### src/rtl/mem_port_arbiter.sv
// mem_port_arbiter: shares one single-port RAM between instruction fetch and the
// load/store stage. Data wins ties; one access is in flight at a time.
module mem_port_arbiter #(
   parameter int LATENCY = 1
) (
   input  logic        clk,
   input  logic        rst,
   input  logic        if_req,
   input  logic [11:0] if_addr,
   output logic [31:0] if_rdata,
   output logic        if_ack,
   input  logic [1:0]  mem_rw_i,
   input  logic [11:0] mem_addr_i,
   input  logic [3:0]  mem_sel_i,
   input  logic [31:0] mem_data_i,
   output logic [31:0] mem_rdata,
   output logic        mem_ack,
   output logic        stallreq_if,
   output logic        stallreq_mem,
   output logic        ram_en,
   output logic [3:0]  ram_we,
   output logic [9:0]  ram_addr,
   output logic [31:0] ram_wdata,
   input  logic [31:0] ram_rdata
);
   typedef enum logic [1:0] {
      ST_IDLE  = 2'd0,
      ST_ISSUE = 2'd1,
      ST_WAIT  = 2'd2,
      ST_DONE  = 2'd3
   } state_t;

   localparam logic [2:0] LAT_C = 3'(LATENCY);

   state_t      state_r;
   logic [2:0]  cnt_r;
   logic        owner_data_r;
   logic        capture_r;
   logic        data_valid_s;
   logic        unused_addr_lsb_s;

   // Opcode 11 is treated exactly like 00: no request.
   assign data_valid_s      = (mem_rw_i == 2'b01) || (mem_rw_i == 2'b10);
   assign stallreq_if       = if_req & ~if_ack & ~rst;
   assign stallreq_mem      = data_valid_s & ~mem_ack & ~rst;
   assign unused_addr_lsb_s = ^{if_addr[1:0], mem_addr_i[1:0]};

   // Access sequencer: grant in IDLE, strobe in ISSUE, latency wait, ack in DONE.
   always_ff @(posedge clk) begin
      if (rst) begin
         state_r      <= ST_IDLE;
         cnt_r        <= 3'd0;
         owner_data_r <= 1'b0;
         capture_r    <= 1'b0;
         if_rdata     <= 32'd0;
         mem_rdata    <= 32'd0;
         if_ack       <= 1'b0;
         mem_ack      <= 1'b0;
         ram_en       <= 1'b0;
         ram_we       <= 4'd0;
         ram_addr     <= 10'd0;
         ram_wdata    <= 32'd0;
      end else begin
         case (state_r)
            ST_IDLE: begin
               if (data_valid_s) begin
                  owner_data_r <= 1'b1;
                  capture_r    <= (mem_rw_i == 2'b01);
                  ram_addr     <= mem_addr_i[11:2];
                  ram_we       <= (mem_rw_i == 2'b10) ? mem_sel_i : 4'd0;
                  ram_wdata    <= mem_data_i;
                  cnt_r        <= LAT_C;
                  ram_en       <= 1'b1;
                  state_r      <= ST_ISSUE;
               end else if (if_req) begin
                  owner_data_r <= 1'b0;
                  capture_r    <= 1'b1;
                  ram_addr     <= if_addr[11:2];
                  ram_we       <= 4'd0;
                  ram_wdata    <= 32'd0;
                  cnt_r        <= LAT_C;
                  ram_en       <= 1'b1;
                  state_r      <= ST_ISSUE;
               end else begin
                  state_r      <= ST_IDLE;
               end
            end
            ST_ISSUE: begin
               ram_en  <= 1'b0;
               state_r <= ST_WAIT;
            end
            ST_WAIT: begin
               cnt_r <= cnt_r - 3'd1;
               // Count of 1 marks the cycle the RAM word is valid on ram_rdata.
               if (cnt_r == 3'd1) begin
                  if (capture_r && owner_data_r) begin
                     mem_rdata <= ram_rdata;
                  end else if (capture_r) begin
                     if_rdata <= ram_rdata;
                  end
                  if (owner_data_r) begin
                     mem_ack <= 1'b1;
                  end else begin
                     if_ack <= 1'b1;
                  end
                  state_r <= ST_DONE;
               end
            end
            ST_DONE: begin
               if_ack    <= 1'b0;
               mem_ack   <= 1'b0;
               ram_we    <= 4'd0;
               ram_addr  <= 10'd0;
               ram_wdata <= 32'd0;
               state_r   <= ST_IDLE;
            end
            default: begin
               state_r <= ST_IDLE;
            end
         endcase
      end
   end
endmodule

### config.mk
export PLATFORM = asap7
export DESIGN_NAME = mem_port_arbiter
export DESIGN_NICKNAME = d
export VERILOG_FILES = /design/src/rtl/mem_port_arbiter.sv
export SDC_FILE = /design/constraint.sdc
export NUM_CORES = 1
export LEC_CHECK = 0
export BUFFER_PORTS_ARGS = -buffer_cell BUFx2_ASAP7_75t_R
export CAP_MARGIN = 20
export CORE_UTILIZATION = 50
export CORNER = WC
export DETAILED_ROUTE_END_ITERATION = 10
export PLACE_DENSITY_LB_ADDON = 0.12
export SETUP_SLACK_MARGIN = 5.0
export SYNTH_ARGS = -nofsm -noshare
export SYNTH_HDL_FRONTEND = slang
export SYNTH_SLANG_ARGS = --single-unit
### constraint.sdc
# times in ps, capacitances in fF
create_clock -name clk -period 465 [get_ports clk]
set_input_delay 23.25 -clock clk [delete_from_list [all_inputs] [get_ports clk]]
set_output_delay 23.25 -clock clk [all_outputs]
set_load 1 [all_outputs]
==> results of run 1 <==
==> state kept, by name, summed over array words and instances (netlist names), 2 cells and up <==
name       count
state_r        2
if_rdata      32
ram_we         4
ram_wdata     32
cnt_r          3
ram_addr      10
mem_rdata     32
==> through the flow <==
stage / cells / utilization / total power [mW] / hold slack [ps]
CTS: 1096 / 0.685 / 0.763 / 1.47
finish: 1103 / 0.688 / 0.761 / 6.84
global placement: 881 / 0.564 / 0.424 / 63.2
global route: 1103 / 0.688 / 0.782 / 0.0971
floorplan: 678 / - / 0.395 / 54.3
detailed placement: 881 / 0.564 / 0.426 / 63.7
==> layout make-up <==
type / instances / area share
flip-flops and latches: 120 / 0.313
multi-input cells: 298 / 0.277
repair buffers: 406 / 0.268
inverters: 153 / 0.0601
clock buffers: 24 / 0.0505
well taps: 94 / 0.0245
clock inverters: 8 / 0.00678
==> final timing paths <==
kind              slack [ps]      startpoint             to  cells past startpoint
setup reg to reg          28      state_r[0]   if_rdata[13]                      5
setup / recovery          28      state_r[0]   if_rdata[13]                      5
hold / removal             7  mem_data_i[12]  ram_wdata[12]                      6
hold reg to reg          103   ram_wdata[27]  ram_wdata[27]                      2
==> cell families after synthesis <==
| logic type | synth area share |
|---|---|
| AO/OA/AOI/OAI | 0.177 |
| XOR/XNOR | 0.00779 |
| AND/OR/NAND/NOR | 0.191 |
| flip-flops | 0.425 |
| buffers and inverters | 0.199 |
==> worst max-delay path, cell delays in order (launching register included) <==
cell and delay, ps:
DFFHQNx1 129, NAND2x1 31, OR5x1 80, BUFx6f 66, NAND2x1 35, OA211x2 47
==> power by group <==
group | internal, mW | switching, mW
Clock | 0.211 | 0.107
Combinational | 0.0828 | 0.0759
Sequential | 0.270 | 0.0134
==> routing by layer <==
metal / routed length (um) / vias to the layer above / track usage
M1: - / 2716 / -
M2: 658 / 3350 / 0.205
M3: 869 / 402 / 0.199
M4: 171 / 124 / 0.0462
M5: 96 / 0 / 0.0444
M6: 0 / 0 / 0
M7: 0 / - / 0
==> cells in the final DEF (no fill, tap or decap) <==
master / synthesis / routed
OAI22x1: 32 / 32
INVx6: 0 / 2
BUFx2: 49 / 400
XNOR2x2: 3 / 3
BUFx3: 46 / 1
DFFHQNx1: 120 / 120
AOI211x1: 1 / 1
NAND2x1: 78 / 78
BUFx24: 0 / 4
OR5x1: 1 / 1
AND2x2: 38 / 38
OR2x2: 2 / 2
AND4x1: 1 / 1
BUFx4: 0 / 1
INVx5: 0 / 3
AND5x1: 10 / 10
AND3x1: 7 / 7
OA21x2: 12 / 12
XOR2x2: 1 / 1
AO21x1: 4 / 4
INVx3: 0 / 4
AO22x1: 1 / 1
OR4x1: 1 / 1
BUFx4f: 1 / 1
AOI21x1: 1 / 1
BUFx6f: 8 / 5
OR3x1: 32 / 32
INVx1: 153 / 152
OA211x2: 66 / 66
NOR2x1: 6 / 6
BUFx10: 0 / 18
OA31x2: 1 / 1
==> flow_summary.json, run 1 <==
{
  "min_period_ps": 437,
  "place_congestion": 0.565,
  "root_buffer": "BUFx4",
  "avgSynthCellArea_um2": 0.121,
  "synth_common_cells": "INVx1 (153), DFFHQNx1 (120), NAND2x1 (78)",
  "htreeDepth": 4,
  "path_clk_slew_ps": 24,
  "die_y_um": 14.8,
  "final_cell_area_um2": 112,
  "synthToLayoutAreaGrowth_pct": 35.8,
  "drv_cap": 0,
  "ys_ff_latch": 120,
  "slew_viol_final": 0,
  "coreArea_um2": 162,
  "grt_util_all_layers": 0.101,
  "syn-instance-count": 678,
  "vias": 6592,
  "slew_headroom": 0.326,
  "yosysTopAreaCellShare": 0.425,
  "io_buffers": 207,
  "start_kind": "flip-flop",
  "drcViolationCount": 0,
  "fp.dieW_um": 14.8,
  "yosys_warnings": 1,
  "hold_viol": 0,
  "cts_max_path_buffers": 2,
  "fillerInstances": 843,
  "grt_max_degree": 70,
  "syn_area_um2": 82.3,
  "diodes": 0,
  "post-place-ws_ps": 48.6,
  "cts_resized": 0,
  "start_util": 0.507,
  "multiInputGateArea_um2": 31.0,
  "fin_ws_ps": 28.3,
  "cts-buffers-inserted": 17,
  "syn-num-nets": 775,
  "critPathMaxFanout": 64,
  "clk-insertion-delay-late_ps": 122,
  "synth_flop_cell": "DFFHQNx1",
  "critical_path.endpoint_type": "flip-flop",
  "ant_nets": 0,
  "rsz0062_at_grt": "false",
  "seq_area_frac_synth": 0.425,
  "fin_crit_sh": 0.939,
  "dpl_cell_area_um2": 91.5,
  "ir_drop_mv": 3.28,
  "cts_tree": "built",
  "dieArea_um2": 220,
  "drtIter0Drc": 158,
  "cp.required_ps": 561,
  "nets": 1093,
  "postSynth.asyncResetShare": 0,
  "overflow": 0,
  "min_path_type": "primary input to flip-flop",
  "first_pass_iters": 4,
  "setup_violations": 0,
  "synthTopCellsByArea": "DFFHQNx1 (43%), OA211x2 (9.4%), NAND2x1 (8.3%)",
  "vias_per_cell": 5.98,
  "drive_above_1_share": 0.557,
  "grt_pass1_wl_mm": 2.99,
  "finalSetupTns_ps": 0,
  "outcome": "finished clean",
  "clock_sinks": 120,
  "cts_setup_buffers": 0,
  "synth_cell_type_count": 27,
  "fmax_ghz": 2.29,
  "worst_slew_pin_slew_ps": 216,
  "drt_wl_total_mm": 1.80,
  "power_leakage_nw": 1580,
  "wl_per_cell_um": 1.63,
  "hold_buffers": 183,
  "seqCellArea_um2": 35.0,
  "dp_hpwl_mm": 1.14,
  "rows": 47,
  "pin_count": 212,
  "synth_top_area_cell": "DFFHQNx1",
  "skew_ps": 8.47,
  "p_per_area_nw_per_um2": 6810,
  "first_global_vias": 6752,
  "synthMostInstantiatedCell": "INVx1",
  "arrival_ps": 533,
  "crit_type": "flip-flop to flip-flop"
}
Note: power is estimated with default switching activity, not from simulation.
==> inputs of run 2 (changes only) <==
- CORE_UTILIZATION: 50 -> 45
==> flow_summary.json, run 2 (synthesis results as in run 1) <==
{
  "ir_drop_mv": 2.84,
  "fillerInstances": 884,
  "drcViolationCount": 0,
  "clock_sinks": 120,
  "diodes": 0,
  "dieArea_um2": 241,
  "grt_busiest_layer": "M2",
  "post-place-ws_ps": 45.6,
  "min_path_type": "primary input to flip-flop",
  "ant_nets": 0,
  "skew_ps": 6.65,
  "synthToLayoutAreaGrowth_pct": 36.2,
  "m3_length_um": 851,
  "first_global_vias": 6588,
  "grt_pass1_wl_mm": 2.95,
  "worst_slew_pin_slew_ps": 191,
  "htreeDepth": 4,
  "drt_wl_total_mm": 1.81,
  "fp.dieW_um": 15.5,
  "slew_headroom": 0.403,
  "drt-m2-wl_um": 687,
  "hold_buffers": 178,
  "power_leakage_nw": 1580,
  "io_buffers": 207,
  "rsz0062_at_grt": "false",
  "drv_cap": 0,
  "ff2ff_path_depth": 5,
  "cts-buffers-inserted": 17,
  "final_cell_mix": "BUFx2 (410), INVx1 (152), DFFHQNx1 (120)",
  "cts_resized": 0,
  "fin_ws_ps": 13.8,
  "place_congestion": 0.545,
  "drive_above_1_share": 0.560,
  "fin_crit_sh": 0.970,
  "path_clk_slew_ps": 21,
  "slew_viol_final": 0,
  "hold_viol": 0,
  "coreArea_um2": 178,
  "use_m3": 0.178,
  "die_y_um": 15.5,
  "min_period_ps": 451,
  "finalSetupTns_ps": 0,
  "crit_type": "flip-flop to flip-flop",
  "rows": 49,
  "vias_per_cell": 5.97,
  "grt_util_all_layers": 0.0917,
  "clk-insertion-delay-late_ps": 120,
  "dr_wl_m4_um": 166,
  "grt_use_m2": 0.193,
  "final_util": 0.630,
  "final_common_cell": "BUFx2",
  "globalRoutem4Util": 0.0425,
  "critical_path.endpoint_type": "flip-flop",
  "arrival_ps": 562,
  "grt_max_degree": 65,
  "pin_count": 212,
  "p_per_area_nw_per_um2": 6670,
  "cp.required_ps": 576,
  "critPathMaxFanout": 64,
  "nets": 1101,
  "start_util": 0.463,
  "vias": 6653,
  "fmax_ghz": 2.22,
  "cts_tree": "built",
  "cts_max_path_buffers": 2,
  "reg.largest.list": "if_rdata x32, mem_rdata x32, ram_wdata x32",
  "cts_setup_buffers": 0,
  "start_kind": "flip-flop",
  "wl_per_cell_um": 1.63,
  "outcome": "finished clean",
  "setup_violations": 0,
  "hold_depth": 4,
  "drtIter0Drc": 158,
  "overflow": 0,
  "root_buffer": "BUFx4",
  "first_pass_iters": 3,
  "dp_hpwl_mm": 1.16
}
run 2: cell count changes in the layout (fill, tap and decap cells not counted), sizes merged:
cell / change
BUF: +11
INV: -3
run 2: final timing paths:
check / slack [ps] / start / end
worst min register to register: 103 / ram_wdata[26] / ram_wdata[26]
worst max register to register: 14 / state_r[1] / if_rdata[18]
worst min-delay path: 5 / if_addr[11] / ram_addr[9]
worst max-delay path: 14 / state_r[1] / if_rdata[18]
run 2: area by class of cell:
| type | count | area, um2 | share of cell area |
|---|---|---|---|
| inverters | 153 | 6.72 | 0.0599 |
| flip-flops and latches | 120 | 35.0 | 0.312 |
| well taps | 98 | 2.86 | 0.0255 |
| clock buffers | 27 | 5.61 | 0.0501 |
| repair buffers | 414 | 30.5 | 0.272 |
| multi-input cells | 298 | 31.0 | 0.276 |
| clock inverters | 5 | 0.452 | 0.00403 |
run 2: where the power goes:
| group | leakage [nW] | internal [mW] | switching, mW |
|---|---|---|---|
| clock network | 124 | 0.202 | 0.101 |
| logic | 1150 | 0.0833 | 0.0756 |
| registers | 312 | 0.270 | 0.0135 |
run 2: per-stage QoR:
stage	cells	cell area, um2	hold slack (ps)	power (mW)
floorplan	678	82.3	54.3	0.395
global route	1115	112	0.130	0.769
CTS	1095	111	0.200	0.748
global placement	885	91.6	64.0	0.424
detailed placement	885	91.6	65.4	0.425
finish	1115	112	5.11	0.747
run 2: layer usage:
layer / vias up / part of all wire
M6: 0 / 0
M2: 3395 / 0.38
M4: 125 / 0.092
M5: 0 / 0.059
M3: 401 / 0.47
M1: 2732 / -
M7: - / 0
run 2: critical path, stage by stage (launching register included):
cell and delay [ps]:
DFFHQNx1 114, OR2x2 52, OR5x1 77, BUFx6f 58
AND2x2 64, OA21x2 36
==> inputs of run 3 (changes only) <==
- SETUP_SLACK_MARGIN: 5.0 -> 20.0
- clock period: 465 -> 580 ps (I/O delays scaled with it)
==> flow_summary.json, run 3 (synthesis results as in run 1) <==
{
  "wl_per_cell_um": 1.67,
  "synthToLayoutAreaGrowth_pct": 32.3,
  "start_util": 0.463,
  "cp.required_ps": 675,
  "setup_violations": 0,
  "pin_count": 212,
  "min_period_ps": 489,
  "ir_drop_mv": 2.14,
  "min_path_type": "primary input to flip-flop",
  "vias_per_cell": 5.94,
  "overflow": 0,
  "finalNonFillerCells": 1075,
  "hold_viol": 0,
  "critPathMaxFanout": 64,
  "power.internal_mw": 0.438,
  "drt_wl_total_mm": 1.80,
  "holdWs_ps": 5.68,
  "switching_share": 0.256,
  "start_kind": "flip-flop",
  "place_congestion": 0.559,
  "ant_nets": 0,
  "final_util": 0.612,
  "p_per_area_nw_per_um2": 5420,
  "cts_tree": "built",
  "post-place-ws_ps": 119,
  "coreArea_um2": 178,
  "crit_type": "flip-flop to flip-flop",
  "cpPeakStageDelay_ps": 127,
  "comb_power_share": 0.209,
  "power_leakage_nw": 1530,
  "finalSetupTns_ps": 0,
  "slew_headroom": 0.285,
  "p_sw_mw": 0.151,
  "fp.dieW_um": 15.5,
  "p_seq_frac": 0.387,
  "grt_util_all_layers": 0.0926,
  "worst_slew_pin_slew_ps": 229,
  "nets": 1061,
  "drive_above_1_share": 0.542,
  "drtIter0Drc": 129,
  "outcome": "finished clean",
  "reg.largest.list": "if_rdata x32, mem_rdata x32, ram_wdata x32",
  "htreeDepth": 4,
  "dp.cells": 882,
  "fmax_ghz": 2.04,
  "rows": 49,
  "grt_max_degree": 73,
  "rsz0062_at_grt": "false",
  "arrival_ps": 584,
  "drcViolationCount": 0,
  "io_buffers": 207,
  "fin_ws_ps": 90.9,
  "first_pass_iters": 4,
  "slew_viol_final": 0,
  "path_clk_slew_ps": 21,
  "cts-buffers-inserted": 17,
  "clk-insertion-delay-late_ps": 120,
  "critical_path.endpoint_type": "flip-flop",
  "cts_setup_buffers": 0,
  "root_buffer": "BUFx4",
  "grt_pass1_wl_mm": 2.97,
  "first_global_vias": 6527,
  "cts_resized": 0,
  "p_clk_frac": 0.404,
  "skew_ps": 7.46,
  "diodes": 0,
  "dp_hpwl_mm": 1.16,
  "die_y_um": 15.5,
  "fin_crit_sh": 0.843,
  "dieArea_um2": 241,
  "final_cell_mix": "BUFx2 (370), INVx1 (152), DFFHQNx1 (120)",
  "vias": 6388,
  "critPathSlowestCell": "DFFHQNx1",
  "crit_chain": "OR2x2, OR5x1, BUFx5, NAND2x1, OA211x2",
  "clock_sinks": 120,
  "cts_max_path_buffers": 2,
  "drv_cap": 0,
  "final_common_cell": "BUFx2"
}
## run 3: power groups by stage
stage	combinational, mW	clock (mW)	sequential [mW]
floorplan	0.0852	0	0.232
global placement	0.105	0	0.234
detailed placement	0.106	0	0.234
CTS	0.124	0.242	0.228
global route	0.130	0.247	0.229
finish	0.123	0.238	0.228
## run 3: metrics by stage
step | cell area, um2 | total power [mW]
after floorplan | 82.3 | 0.317
after global placement | 91.2 | 0.339
after detailed placement | 91.2 | 0.340
after CTS | 109 | 0.593
after global routing | 109 | 0.607
final | 109 | 0.590
## run 3: worst max-delay path: cells and delay by family (launching register included)
kind            cells  cell delay (ps)
flops               1              127
compound gates      1               47
buf+inv             1               71
simple gates        3              174
## run 3: cell type report
cell class              instances  area (um2)
fillers                       952        69.0
flip-flops and latches        120        35.0
multi-input cells             298        31.0
repair buffers                374        27.4
inverters                     153        6.72
clock buffers                  26        5.45
well taps                      98        2.86
clock inverters                 6       0.496
## run 3: final timing paths
path                               startpoint       endpoint  slack, ps  depth (start not counted)
worst max register to register     state_r[1]   if_rdata[29]         91                          5
worst min-delay path                      rst     state_r[1]          6                          4
worst min register to register  ram_wdata[13]  ram_wdata[13]        103                          2
worst max-delay path               state_r[1]   if_rdata[29]         91                          5
## run 3: metal layers
layer,up-vias,routed length [um],GRT usage
M7,-,0,0
M6,0,0,0
M5,0,113,0.0423
M4,130,156,0.0372
M3,362,848,0.180
M2,3244,679,0.195
M1,2652,-,-
## run 3: what timing repair did
action                     4_1_cts  5_1_grt
setup endpoints to repair        0        0
hold buffers                   161        0
hold endpoints to repair       114        0
